## src/rtl/generador_cuenta_vga.sv

```systemverilog
// generador_cuenta_vga: VGA timing generator.
// Divides the system clock down to a pixel tick and runs the horizontal and
// vertical pixel counters. It also produces registered hsync/vsync/video_on
// signals and a one-clock end-of-frame pulse.
//
// Ports:
//   clk        in   system clock; all logic runs on its rising edge
//   reset      in   synchronous, active-high; takes priority over enable
//   enable     in   1 = run, 0 = freeze the divider, counters and decodes
//   cuenta     out  horizontal pixel count, 0..H_TOTAL-1
//   cuenta_v   out  vertical line count, 0..V_TOTAL-1
//   pixel_tick out  one-clock pulse per pixel period
//   hsync      out  horizontal sync, active low
//   vsync      out  vertical sync, active low
//   video_on   out  high inside the visible region
//   fin_cuadro out  one-clock pulse on the last pixel of a frame
module generador_cuenta_vga #(
  parameter int unsigned CLK_DIV   = 4,
  parameter int unsigned H_VISIBLE = 640,
  parameter int unsigned H_FRONT   = 16,
  parameter int unsigned H_SYNC    = 96,
  parameter int unsigned H_BACK    = 48,
  parameter int unsigned V_VISIBLE = 480,
  parameter int unsigned V_FRONT   = 10,
  parameter int unsigned V_SYNC    = 2,
  parameter int unsigned V_BACK    = 33
) (
  input  logic       clk,
  input  logic       reset,
  input  logic       enable,
  output logic [9:0] cuenta,
  output logic [9:0] cuenta_v,
  output logic       pixel_tick,
  output logic       hsync,
  output logic       vsync,
  output logic       video_on,
  output logic       fin_cuadro
);

  localparam int unsigned H_TOTAL = H_VISIBLE + H_FRONT + H_SYNC + H_BACK;
  localparam int unsigned V_TOTAL = V_VISIBLE + V_FRONT + V_SYNC + V_BACK;
  localparam int unsigned DIV_W   = (CLK_DIV > 1) ? $clog2(CLK_DIV) : 1;

  localparam logic [DIV_W-1:0] DIV_LAST = DIV_W'(CLK_DIV - 1);
  localparam logic [9:0] H_LAST   = 10'(H_TOTAL - 1);
  localparam logic [9:0] V_LAST   = 10'(V_TOTAL - 1);
  localparam logic [9:0] H_VIS    = 10'(H_VISIBLE);
  localparam logic [9:0] V_VIS    = 10'(V_VISIBLE);
  localparam logic [9:0] HS_FIRST = 10'(H_VISIBLE + H_FRONT);
  localparam logic [9:0] HS_LAST  = 10'(H_VISIBLE + H_FRONT + H_SYNC - 1);
  localparam logic [9:0] VS_FIRST = 10'(V_VISIBLE + V_FRONT);
  localparam logic [9:0] VS_LAST  = 10'(V_VISIBLE + V_FRONT + V_SYNC - 1);

  logic [DIV_W-1:0] div_q, div_d;
  logic [9:0]       h_q, h_d;
  logic [9:0]       v_q, v_d;
  logic             hsync_q, hsync_d;
  logic             vsync_q, vsync_d;
  logic             video_q, video_d;
  logic             tick;

  assign tick = enable & ~reset & (div_q == DIV_LAST);

  always_comb begin
    div_d = div_q;
    h_d   = h_q;
    v_d   = v_q;
    if (enable) begin
      div_d = (div_q == DIV_LAST) ? '0 : div_q + DIV_W'(1);
    end
    if (tick) begin
      if (h_q == H_LAST) begin
        h_d = '0;
        v_d = (v_q == V_LAST) ? '0 : v_q + 10'd1;
      end else begin
        h_d = h_q + 10'd1;
      end
    end
    // Decoded from the next-state counts so the registered syncs line up
    // with the counters on the same cycle.
    hsync_d = ~((h_d >= HS_FIRST) && (h_d <= HS_LAST));
    vsync_d = ~((v_d >= VS_FIRST) && (v_d <= VS_LAST));
    video_d = (h_d < H_VIS) && (v_d < V_VIS);
  end

  // When enable=0 the next-state counts equal the held counts, so the decode
  // registers reload identical values, except on the first edge after reset,
  // where video_on rises because the counts sit at (0,0).
  always_ff @(posedge clk) begin
    if (reset) begin
      div_q   <= '0;
      h_q     <= '0;
      v_q     <= '0;
      hsync_q <= 1'b1;
      vsync_q <= 1'b1;
      video_q <= 1'b0;
    end else begin
      div_q   <= div_d;
      h_q     <= h_d;
      v_q     <= v_d;
      hsync_q <= hsync_d;
      vsync_q <= vsync_d;
      video_q <= video_d;
    end
  end

  assign cuenta     = h_q;
  assign cuenta_v   = v_q;
  assign pixel_tick = tick;
  assign hsync      = hsync_q;
  assign vsync      = vsync_q;
  assign video_on   = video_q;
  assign fin_cuadro = tick & (h_q == H_LAST) & (v_q == V_LAST);

endmodule

```

## config.mk

```make
export PLATFORM = asap7
export DESIGN_NAME = generador_cuenta_vga
export DESIGN_NICKNAME = d
export VERILOG_FILES = /design/src/rtl/generador_cuenta_vga.sv
export SDC_FILE = /design/constraint.sdc
export NUM_CORES = 1
export LEC_CHECK = 0
export BUFFER_PORTS_ARGS = -buffer_cell BUFx2_ASAP7_75t_R
export CAP_MARGIN = 20
export CORE_MARGIN = 2.5
export CORE_UTILIZATION = 55
export CORNER = TC
export CTS_BUF_LIST = BUFx4_ASAP7_75t_R BUFx8_ASAP7_75t_R
export DETAILED_ROUTE_END_ITERATION = 10
export PLACE_DENSITY = 0.86
export SETUP_SLACK_MARGIN = 50.0
export SKIP_LAST_GASP = 1
export SLEW_MARGIN = 10
export SYNTH_ARGS = -nofsm -noshare
export SYNTH_HDL_FRONTEND = slang
export SYNTH_SLANG_ARGS = --single-unit
```

## constraint.sdc

```tcl
# times in ps, capacitances in fF
create_clock -name clk -period 620 [get_ports clk]
set_input_delay 31 -clock clk [delete_from_list [all_inputs] [get_ports clk]]
set_output_delay 31 -clock clk [all_outputs]
set_load 0.5 [all_outputs]
```

# --- After elaboration in Yosys (flattened, before gate mapping) ---
# Index checks and enable logic that the tools add are counted.
word_totals:
  register_bits: 25
  in_bits: 3
  elab_cells: 34
op_classes:
  n_addsub: 3
  order_cmp: 6
  n_eq_ne: 3
  muxes: 6
  bitwise_logic: 7
  n_reduce_logical: 3
op_table:
  columns: ["op", "count"]
  rows:
  - ["$mux W10", 5]
  - ["$add A10 B1 Y10 const B", 2]
  - ["$eq A10 B10 Y1 const B", 2]
  - ["$ge A10 B10 Y1 const B", 1]
  - ["$ge A10 B9 Y1 const B", 1]
  - ["$le A10 B10 Y1 const B", 1]
  - ["$le A10 B9 Y1 const B", 1]
  - ["$lt A10 B10 Y1 const B", 1]
  - ["$lt A10 B9 Y1 const B", 1]
  - ["$and A1 B1 Y1", 4]
  - ["$logic_and A1 B1 Y1", 3]
  - ["$not A1 Y1", 3]
  - ["$add A2 B1 Y2 const B", 1]
  - ["$eq A2 B2 Y1 const B", 1]
  - ["$mux W2", 1]

# --- Longest topological paths before layout ---
# Gate-level depths: netlist of run 1.
logic_depth:
  depth_word: 7
  ltp_mapped: 8

# --- Least setup slack after synthesis of run 1 ---
# OpenSTA, ideal clock, no wires.
synth_timing:
  path_type: "flip-flop to flip-flop"
  from: "register h_q[9], in the netlist cuenta[9]"
  to: "register v_q[8], in the netlist cuenta_v[8]"
  t_arrival_ps: 298.3
  slack_ps: 301.5
  path_stages_with_launch: 8
  n_path_buf: 1
  period_less_slack_ps: 318.5
  path_cell_list: "DFFHQNx1 OR2x2 OR5x1 OR3x2 BUFx3 OR4x1 NAND2x1 OA211x2"
synth_via:
  elab_chain_cells: 3
synth_rtl:
  columns: ["element", "line", "rtl"]
  rows:
  - ["start: declaration", "55", "logic [9:0] h_q, h_d;"]
  - ["start signal: assignment", "92", "h_q <= '0;"]
  - ["start signal: assignment", "99", "h_q <= h_d;"]
  - ["$eq A10 B10 Y1", "72", "if (h_q == H_LAST) begin"]
  - ["$mux W10", "72", null]
  - ["$mux W10", "71", "if (tick) begin"]
  - ["end signal: assignment", "100", "v_q <= v_d;"]
  - ["end: declaration", "56", "logic [9:0] v_q, v_d;"]
# Every way passes these cells.
# A chain may end at the register's enable or synchronous reset.

# --- Worst setup path in the final report of run 1 ---
layout_timing:
  from: "register h_q[2], in the netlist cuenta[2]"
  to: "register vsync_q, in the netlist vsync"
layout_via:
  elab_chain_cells: 6
  word_cells_on_any_way: 7
  classes_between: "order compare (2); eq/ne (1); mux (2); bitwise (1); reduce/logical (1)"
layout_rtl:
  columns: ["element", "line", "rtl"]
  rows:
  - ["$eq A10 B10 Y1 (*)", "72", null]
  - ["$mux W10 (*)", "72", null]
  - ["$mux W10 (*)", "71", null]
  - ["$ge A10 B9 Y1 or $le A10 B9 Y1 (tied branches)", "82", "vsync_d = ~((v_d >= VS_FIRST) && (v_d <= VS_LAST));"]
  - ["$logic_and A1 B1 Y1 (*)", "82", null]
  - ["$not A1 Y1 (*)", "82", null]
  - ["end signal: assignment", "102", "vsync_q <= vsync_d;"]
  - ["end: declaration", "58", "logic vsync_q, vsync_d;"]
# Mark *: on every way between the ends. The rest lies on a longest branch, timed or not.

==> results of run 1 <==
## cells in the mapped netlist (2+ instances only)
library cell,count
BUFx3,2
NOR2x1,9
XNOR2x1,2
OA21x2,6
AND5x1,5
INVx1,30
BUFx6f,3
OR3x1,9
AND3x1,11
AND4x1,4
BUFx2,4
OR2x2,5
NAND2x1,10
AND2x2,9
AO31x2,2
INVx2,2
DFFHQNx1,25
XNOR2x2,8
OR5x1,9
OR4x1,13
## power groups by stage
stage | combinational (mW) | sequential (mW) | clock, mW
6_report | 0.00307 | 0.0482 | 0.0254
5_1_grt | 0.00322 | 0.0482 | 0.0269
4_1_cts | 0.00309 | 0.0482 | 0.0255
3_5_place_dp | 0.00308 | 0.0502 | 0
3_3_place_gp | 0.00300 | 0.0502 | 0
2_1_floorplan | 0.00254 | 0.0502 | 0
## area by class of cell
class,count,area (um2)
Clock inverter,1,0.0875
Inverter,33,1.50
Clock buffer,3,0.306
Multi-Input combinational cell,114,12.4
Sequential cell,25,7.29
Timing Repair Buffer,27,1.97
Tap cell,44,1.28
Fill cell,208,12.4
## per-layer routing
metal,routed length (um),vias up,GRT usage (%)
M7,0,-,0
M6,0,0,0
M5,17,0,1.24
M4,55,20,2.17
M3,235,114,9.50
M2,150,914,8.49
M1,-,667,-
## state kept, by name, summed over array words and instances, names as in the netlist
signal    flops
cuenta       10
cuenta_v     10
div_q         2
hsync         1
video_on      1
vsync         1
## cells by family (layout without fill, tap and decap cells)
logic type,Yosys count,in the layout,share of synthesized area [%]
and+or+nand+nor,87,87,38.0
AOI/OAI and AO/OA,16,16,9.91
DFF,25,25,33.0
buffers and inverters,42,64,10.9
xor gates and xnor gates,11,11,8.13
## critical path, stage by stage, from the launching register on
cell,delay (ps)
DFFHQNx1,69
OR3x1,34
OR5x1,77
OR5x1,65
XNOR2x1,32
OR5x1,51
AO211x2,26
## cell usage in the layout, fill, tap and decap left out
cell / synthesis / layout
AO21x1: 1 / 1
INVx1: 30 / 30
DFFHQNx1: 25 / 25
INVx3: 1 / 1
AO221x1: 1 / 1
XOR2x2: 1 / 1
OR2x2: 5 / 5
AND2x2: 9 / 9
BUFx2: 4 / 27
OA211x2: 1 / 1
AND3x1: 11 / 11
OA22x2: 1 / 1
XNOR2x1: 2 / 2
INVx4: 0 / 1
AND5x1: 5 / 5
AND4x1: 4 / 4
BUFx4: 0 / 3
NAND2x1: 10 / 10
OAI21x1: 1 / 1
AO31x2: 2 / 2
OR3x2: 1 / 1
OR5x1: 9 / 9
OR3x1: 9 / 9
INVx2: 2 / 2
NOR3x1: 1 / 1
AOI22x1: 1 / 1
OR4x1: 13 / 13
NOR2x1: 9 / 9
AO211x2: 1 / 1
AOI21x1: 1 / 1
OA21x2: 6 / 6
AND4x2: 1 / 1
XNOR2x2: 8 / 8
## through the flow
step	setup slack (ps)	utilization [%]	hold WS, ps	instances	total power [mW]
after floorplan	302	-	46.1	181	0.0527
after global placement	278	65.6	66.3	243	0.0532
after detailed placement	271	65.6	68.4	243	0.0533
after CTS	265	66.7	5.41	247	0.0768
after global routing	256	66.7	6.47	247	0.0783
final	262	66.7	4.81	247	0.0766
## worst max-delay path by stage
stage,endpoint,slack (ps),cells after the start
CTS,vsync,265,6
floorplan,cuenta_v[8],302,7
finish,vsync,262,6
detailed placement,vsync,271,6
global route,vsync,256,6
global placement,cuenta_v[8],278,6
==> impl_metrics.json, run 1 <==
{
  "status": "complete, no violations",
  "floorplan.initialDensity_pct": 59.3,
  "clkSlewWorstSetupHoldPaths_ps": 29,
  "antenna_left": 0,
  "cts_buffers": 3,
  "whs_endpoint": "cuenta[7]",
  "place_congestion": 0.486,
  "drt-total-wl_um": 459,
  "critPathKind": "reg -> reg",
  "max_slew_margin_pct": 68.2,
  "cts-root-buf": "BUFx4",
  "die_x_um": 11.3,
  "grt_max_degree": 16,
  "hold_path_depth": 2,
  "fin_crit_ps": 358,
  "syn_inst": 181,
  "postCtsSetupRepairBufs": 0,
  "yosys.area.top_type": "DFFHQNx1",
  "tritoncts": "done",
  "cts_buffer_depth": 2,
  "synth_top_flop_cell": "DFFHQNx1",
  "dpl.hpwl_um": 373,
  "core_um2": 37.2,
  "post_dp_cell_area_um2": 24.4,
  "hold_buffers": 0,
  "holdCritStartpoint": "reset",
  "antenna_cells": 0,
  "yosysUniqueCellTypes": 33,
  "hold_viol_final": 0,
  "synth_area_leaders": "DFFHQNx1, OR4x1, INVx1",
  "startpoint": "cuenta[2]",
  "syn_area_per_cell_um2": 0.122,
  "p_clk_share_pct": 33.1,
  "p_int_uw": 58.7,
  "ys_async_sr_fraction_pct": 0,
  "reg2reg_slack_ps": 262,
  "finalCritPeriodShare_pct": 57.8,
  "netlist.area_leader.share_pct": 33.0,
  "die_h_um": 11.3,
  "cp.arrival_ps": 411,
  "grt_use_total_pct": 4.43,
  "critPathLaunchType": "flop",
  "pin_count": 28,
  "rsz0062_at_grt": "false",
  "cts_resized": 0,
  "first_pass_iters": 4,
  "ys_seq_area_share_pct": 33.0,
  "drive_gt1_share_pct": 34.5,
  "final_area_um2": 24.8,
  "rr_startpoint": "cuenta[2]",
  "ys_warn_count": 1,
  "syn_nets": 184,
  "switchingPower_uw": 17.8,
  "avgViaCountPerCell": 6.94,
  "p_seq_share_pct": 62.9,
  "worstPathMaxFanout": 12,
  "num_rows": 22,
  "worst_pin_slew_ps": 102,
  "p_sw_share_pct": 23.3,
  "cp_data_required_time_ps": 673,
  "area_growth_pct": 12.4,
  "drt_iter0_markers": 39,
  "insertion_delay_ps": 55,
  "tns_ps": 0,
  "combPwrFrac_pct": 4.0,
  "power.density_nw_per_um2": 3090,
  "holdCritPathClass": "in -> reg",
  "die_area_um2": 128,
  "report.final.slew_viol_count": 0,
  "wl_per_cell_um": 1.86,
  "maxCapViolCount": 0,
  "vias": 1715,
  "r2r-end": "vsync",
  "p_leak_nw": 23.5,
  "fin_skew_ps": 3.61,
  "grt_pass1_vias": 1594,
  "ir_drop_uv": 1350,
  "synth.ff_latch_count": 25,
  "grt-ovfl-total": 0,
  "htreeDepth": 1,
  "synth.cell_area_um2": 22.1,
  "r2r_cells": 6,
  "drc_errors": 0,
  "portBuffers": 27,
  "end_kind": "flop",
  "fin_nets": 207,
  "clkSinkCount": 25,
  "fmax_mhz": 2790,
  "grt_pass1_wl_um": 744,
  "setup_viol": 0
}
(Power assumes the default switching activity.)
==> inputs of run 2 (changes only) <==
--- a/config.mk
+++ b/config.mk
@@ -8,11 +8,11 @@
 export BUFFER_PORTS_ARGS = -buffer_cell BUFx2_ASAP7_75t_R
 export CAP_MARGIN = 20
 export CORE_MARGIN = 2.5
-export CORE_UTILIZATION = 55
+export CORE_UTILIZATION = 53
 export CORNER = TC
 export CTS_BUF_LIST = BUFx4_ASAP7_75t_R BUFx8_ASAP7_75t_R
 export DETAILED_ROUTE_END_ITERATION = 10
-export PLACE_DENSITY = 0.86
+export PLACE_DENSITY = 0.87
 export SETUP_SLACK_MARGIN = 50.0
 export SKIP_LAST_GASP = 1
 export SLEW_MARGIN = 10
==> constraint.sdc (replaced) <==
# times in ps, capacitances in fF
create_clock -name clk -period 315 [get_ports clk]
set_input_delay 15.75 -clock clk [delete_from_list [all_inputs] [get_ports clk]]
set_output_delay 15.75 -clock clk [all_outputs]
set_load 0.5 [all_outputs]
==> run 2 against run 1 <==
Die area is 2.1% higher; register-to-register slack worse by 250 ps; clock power is 96% higher; first-iteration DRC count is 54% higher; sequential share of layout area is 3.6 points lower; worst hold slack worse by 0.14 ps; cell count is 15% higher; core utilization is 4.9 points higher; via count is 8.0% higher.
==> impl_metrics.json, run 2 (synthesized netlist as in run 1, its figures left out) <==
{
  "crit_chain": "OR3x1 -> OR5x1 -> BUFx3 -> OR4x1 -> NOR2x1 -> BUFx2",
  "dpl.hpwl_um": 389,
  "r2r_cells": 7,
  "dpl_worst_slack_ps": 1.66,
  "die_h_um": 11.5,
  "rsz0062_at_grt": "true",
  "max_slew_margin_pct": 68.2,
  "antenna_left": 0,
  "critical-path-top-delay-family": "simple AND/OR/NAND/NOR gates",
  "avgViaCountPerCell": 6.50,
  "holdCritPathClass": "in -> reg",
  "post_dp_cell_area_um2": 26.5,
  "cts_buffers": 3,
  "p_seq_share_pct": 62.7,
  "drive_gt1_share_pct": 46.0,
  "regArea_um2": 7.29,
  "p_leak_nw": 31.3,
  "cp_data_required_time_ps": 299,
  "antenna_cells": 0,
  "grt_pass1_vias": 1655,
  "power.density_nw_per_um2": 5350,
  "final_area_um2": 28.3,
  "drc_errors": 0,
  "area_growth_pct": 28.4,
  "cts-root-buf": "BUFx4",
  "floorplan.initialDensity_pct": 55.7,
  "die_x_um": 11.5,
  "place_congestion": 0.529,
  "cts_buffer_depth": 2,
  "hold_path_depth": 3,
  "drt_iter0_markers": 60,
  "grt-ovfl-total": 0,
  "maxCapViolCount": 0,
  "grt_pass1_wl_um": 788,
  "worstSetupPathDepth": 6,
  "clkSlewWorstSetupHoldPaths_ps": 25,
  "end_kind": "output pin",
  "fmax_mhz": 3230,
  "dp_cells": 268,
  "fin_hold_ws_ps": 4.67,
  "fin_skew_ps": 2.70,
  "switchingPower_uw": 31.3,
  "tritoncts": "done",
  "grt_max_degree": 16,
  "fin_ws_ps": 5.43,
  "p_clk_share_pct": 32.9,
  "layout_commonest_cell": "BUFx3",
  "grt_use_total_pct": 4.48,
  "fin_crit_ps": 310,
  "htreeDepth": 1,
  "critPathKind": "reg -> out",
  "portBuffers": 27,
  "num_rows": 23,
  "core_um2": 39.6,
  "critPathMaxStageDelay_ps": 56,
  "cp.arrival_ps": 294,
  "combPwrFrac_pct": 4.5,
  "status": "complete, no violations",
  "mostFrequentLayoutCells": "BUFx3, INVx1, BUFx2, DFFHQNx1, OR4x1",
  "fin_cells": 285,
  "multi_input_area_um2": 12.6,
  "ir_drop_uv": 2810,
  "clkSinkCount": 25,
  "insertion_delay_ps": 53,
  "first_pass_iters": 4,
  "wl_per_cell_um": 1.75,
  "fin_nets": 243,
  "hold_viol_final": 0,
  "p_int_uw": 120,
  "setup_viol": 0,
  "worst_pin_slew_ps": 102,
  "drt-total-wl_um": 500,
  "n_fill_cell": 193,
  "finalCritPeriodShare_pct": 98.3,
  "pin_count": 28,
  "critPathLaunchType": "flop",
  "die_area_um2": 131,
  "vias": 1853,
  "worstPathMaxFanout": 7,
  "crit_path_top_delay_cell": "DFFHQNx1",
  "p_sw_share_pct": 20.6,
  "report.final.slew_viol_count": 0,
  "critPathBufInv": 2
}
## run 2: per-stage QoR
| step | TNS [ps] | util [%] | total power, mW |
|---|---|---|---|
| after detailed placement | 0 | 66.9 | 0.105 |
| after global routing | -2.68 | 71.6 | 0.155 |
| after global placement | 0 | 66.9 | 0.105 |
| after floorplan | 0 | - | 0.104 |
| after CTS | 0 | 70.4 | 0.152 |
| final | 0 | 71.6 | 0.151 |
## run 2: power groups by stage
stage | registers, mW | logic, mW | clock network [mW]
floorplan | 0.0988 | 0.00498 | 0
global placement | 0.0989 | 0.00636 | 0
detailed placement | 0.0989 | 0.00640 | 0
CTS | 0.0949 | 0.00678 | 0.0506
global route | 0.0949 | 0.00708 | 0.0532
finish | 0.0949 | 0.00677 | 0.0498
## run 2: what timing repair did
| item | in CTS | in global routing |
|---|---|---|
| resized for setup | 1 | 4 |
| hold endpoints to repair | 1 | 0 |
| hold buffers | 1 | 0 |
| pin swaps | 8 | 6 |
| endpoints found under the setup margin | 14 | 17 |
| setup buffers | 8 | 4 |
| cloned | 0 | 0 |
## run 2: worst min-delay path, cell delays in order
cell,delay (ps)
BUFx2,17
BUFx3,26
NOR2x1,14
## run 2: path summary, 6_finish.rpt
kind | from | to | slack [ps]
max reg2reg | cuenta[1] | cuenta[9] | 11
min | reset | cuenta_v[5] | 5
max | cuenta[1] | fin_cuadro | 5
min reg2reg | div_q[0] | div_q[0] | 69
## run 2: layer usage
layer	wire length (um)	vias to the layer above	GRT usage, %
M1	-	739	-
M2	171	949	9.25
M3	248	143	9.37
M4	67	22	2.06
M5	13	0	0.885
M6	0	0	0
M7	0	-	0
## run 2: cell type report
class                      count  share of cell area (%)
clock buffer                   4                    1.44
inverter                      33                    5.30
multi-input combinational    114                    44.4
sequential                    25                    25.7
tap                           46                    4.74
timing repair buffer          63                    18.3
==> inputs of run 3 (changes only) <==
--- a/config.mk
+++ b/config.mk
@@ -8,11 +8,11 @@
 export BUFFER_PORTS_ARGS = -buffer_cell BUFx2_ASAP7_75t_R
 export CAP_MARGIN = 20
 export CORE_MARGIN = 2.5
-export CORE_UTILIZATION = 53
+export CORE_UTILIZATION = 51
 export CORNER = TC
-export CTS_BUF_LIST = BUFx4_ASAP7_75t_R BUFx8_ASAP7_75t_R
 export DETAILED_ROUTE_END_ITERATION = 10
-export PLACE_DENSITY = 0.87
+export HOLD_SLACK_MARGIN = 10.0
+export PLACE_DENSITY = 0.84
 export SETUP_SLACK_MARGIN = 50.0
 export SKIP_LAST_GASP = 1
 export SLEW_MARGIN = 10
==> run 3 against run 2 <==
The flow now finishes with violations (negative setup slack); fmax decreased by 2.3%; register-to-register slack got worse by 13 ps; worst hold slack improved by 8.5 ps; clock skew increased by 1.8 ps; combinational power increased by 8.6%; worst setup slack got worse by 7.2 ps; wire length increased by 5.4%; critical path type is now reg -> reg; largest power group unchanged.
==> impl_metrics.json, run 3 (synthesized netlist as in run 1, its figures left out) <==
{
  "layout_commonest_cell": "BUFx3",
  "whs_endpoint": "cuenta[7]",
  "fmax_mhz": 3160,
  "mostFrequentLayoutCells": "BUFx3, BUFx2, INVx1, DFFHQNx1, OR4x1",
  "grt_max_degree": 16,
  "clkSlewWorstSetupHoldPaths_ps": 44,
  "die_area_um2": 134,
  "core_um2": 40.6,
  "r2r-end": "vsync",
  "antenna_left": 0,
  "finalCritPeriodShare_pct": 101,
  "place_congestion": 0.524,
  "holdCritPathClass": "in -> reg",
  "vias": 1882,
  "htreeDepth": 1,
  "cts-root-buf": "BUFx2",
  "pin_count": 28,
  "drive_gt1_share_pct": 47.8,
  "wl_per_cell_um": 1.81,
  "floorplan.initialDensity_pct": 54.4,
  "m3_length_um": 266,
  "reg2reg_slack_ps": -2,
  "fin_skew_ps": 4.55,
  "clkSinkCount": 25,
  "critPathLaunchType": "flop",
  "cp_data_required_time_ps": 359,
  "hold_path_depth": 4,
  "insertion_delay_ps": 50,
  "die_h_um": 11.6,
  "violations": "negative setup slack",
  "grt-ovfl-total": 0,
  "antenna_cells": 0,
  "portBuffers": 27,
  "max_slew_margin_pct": 68.7,
  "power.density_nw_per_um2": 4970,
  "grt_use_total_pct": 4.41,
  "dpl.hpwl_um": 380,
  "r2r_cells": 8,
  "maxCapViolCount": 0,
  "ir_drop_uv": 2630,
  "critPathKind": "reg -> reg",
  "drt_iter0_markers": 46,
  "rsz0062_at_grt": "true",
  "cts_buffer_depth": 2,
  "worstPathMaxFanout": 6,
  "avgViaCountPerCell": 6.47,
  "status": "complete, but fails checks",
  "grt_pass1_vias": 1682,
  "rr_startpoint": "cuenta[2]",
  "cts_buffers": 3,
  "area_growth_pct": 31.2,
  "fin_ws_ps": -1.74,
  "grt_pass1_wl_um": 791,
  "die_x_um": 11.6,
  "setup_viol": 3,
  "post_dp_cell_area_um2": 26.4,
  "tritoncts": "done",
  "fin_nets": 249,
  "worst_pin_slew_ps": 100,
  "holdCritStartpoint": "reset",
  "drt-total-wl_um": 527,
  "final_area_um2": 28.9,
  "dpl_worst_slack_ps": -0.526,
  "wl_m4_um": 59,
  "report.final.slew_viol_count": 0,
  "drc_errors": 0,
  "drt-m2-wl_um": 186,
  "num_rows": 23,
  "p_leak_nw": 31.9,
  "hold_viol_final": 0,
  "cp.arrival_ps": 361,
  "end_kind": "flop",
  "first_pass_iters": 3,
  "fin_crit_ps": 317
}
[run 3: cell types whose count changed in the layout (fill, tap and decap cells not counted)]
cell,previous run,this run
BUFx3,33,36
AND5x1,4,3
AND5x2,1,2
BUFx4f,1,0
OR3x2,2,3
AND3x2,2,1
BUFx2,28,35
BUFx4,4,0
AND3x4,0,1
[run 3: critical path: stages, from the launching register on]
cell	delay [ps]
DFFHQNx1	62
OR3x1	32
OR5x1	54
BUFx3	30
BUFx3	20
OR5x1	43
XNOR2x2	29
NAND2x1	14
AO211x2	25
[run 3: metal layers]
layer / vias to the layer above / part of all wire, % / track usage [%]
M6: 0 / 0 / 0
M7: - / 0 / 0
M5: 0 / 2.7 / 0.875
M1: 752 / - / -
M4: 19 / 11 / 2.13
M2: 980 / 35 / 9.25
M3: 131 / 50 / 9.07
[run 3: report_power, final]
part	internal, mW	switching (mW)	total, mW
logic	0.00354	0.00378	0.00735
clock network	0.0130	0.0289	0.0419
registers	0.0938	0.000775	0.0945
total	0.110	0.0334	0.144
[run 3: layout make-up]
class                      count  area (um2)
sequential                    25        7.29
timing repair buffer          68        5.55
multi-input combinational    115        13.0
inverter                      33        1.50
clock buffer                   4       0.292
fill                         208        11.6
tap                           46        1.34
[run 3: worst max path at each step]
stage              start    endpoint
4_1_cts        cuenta[2]  fin_cuadro
5_1_grt        cuenta[2]  fin_cuadro
3_5_place_dp   cuenta[2]    video_on
3_3_place_gp   cuenta[1]    video_on
6_report       cuenta[2]       vsync
2_1_floorplan  cuenta[2]       vsync
[run 3: through the flow]
stage / instances / total power [mW] / utilization [%] / hold slack [ps] / setup TNS (ps)
6_report: 291 / 0.144 / 71.3 / 13.2 / -3.92
3_5_place_dp: 267 / 0.105 / 65.1 / 45.7 / -0.526
3_3_place_gp: 267 / 0.105 / 65.1 / 46.4 / 0
2_1_floorplan: 181 / 0.104 / - / 30.8 / 0
5_1_grt: 291 / 0.147 / 71.3 / 14.5 / -22.4
4_1_cts: 284 / 0.144 / 68.9 / 13.6 / -0.264
[run 3: what timing repair did]
| item | 4_1_cts | 5_1_grt |
|---|---|---|
| hold buffers | 4 | 0 |
| cloned | 1 | 0 |
| setup buffers | 8 | 7 |
| resized for setup | 2 | 6 |
| hold endpoints to repair | 6 | 0 |
| setup endpoints to repair | 15 | 16 |
| pin swaps | 5 | 9 |
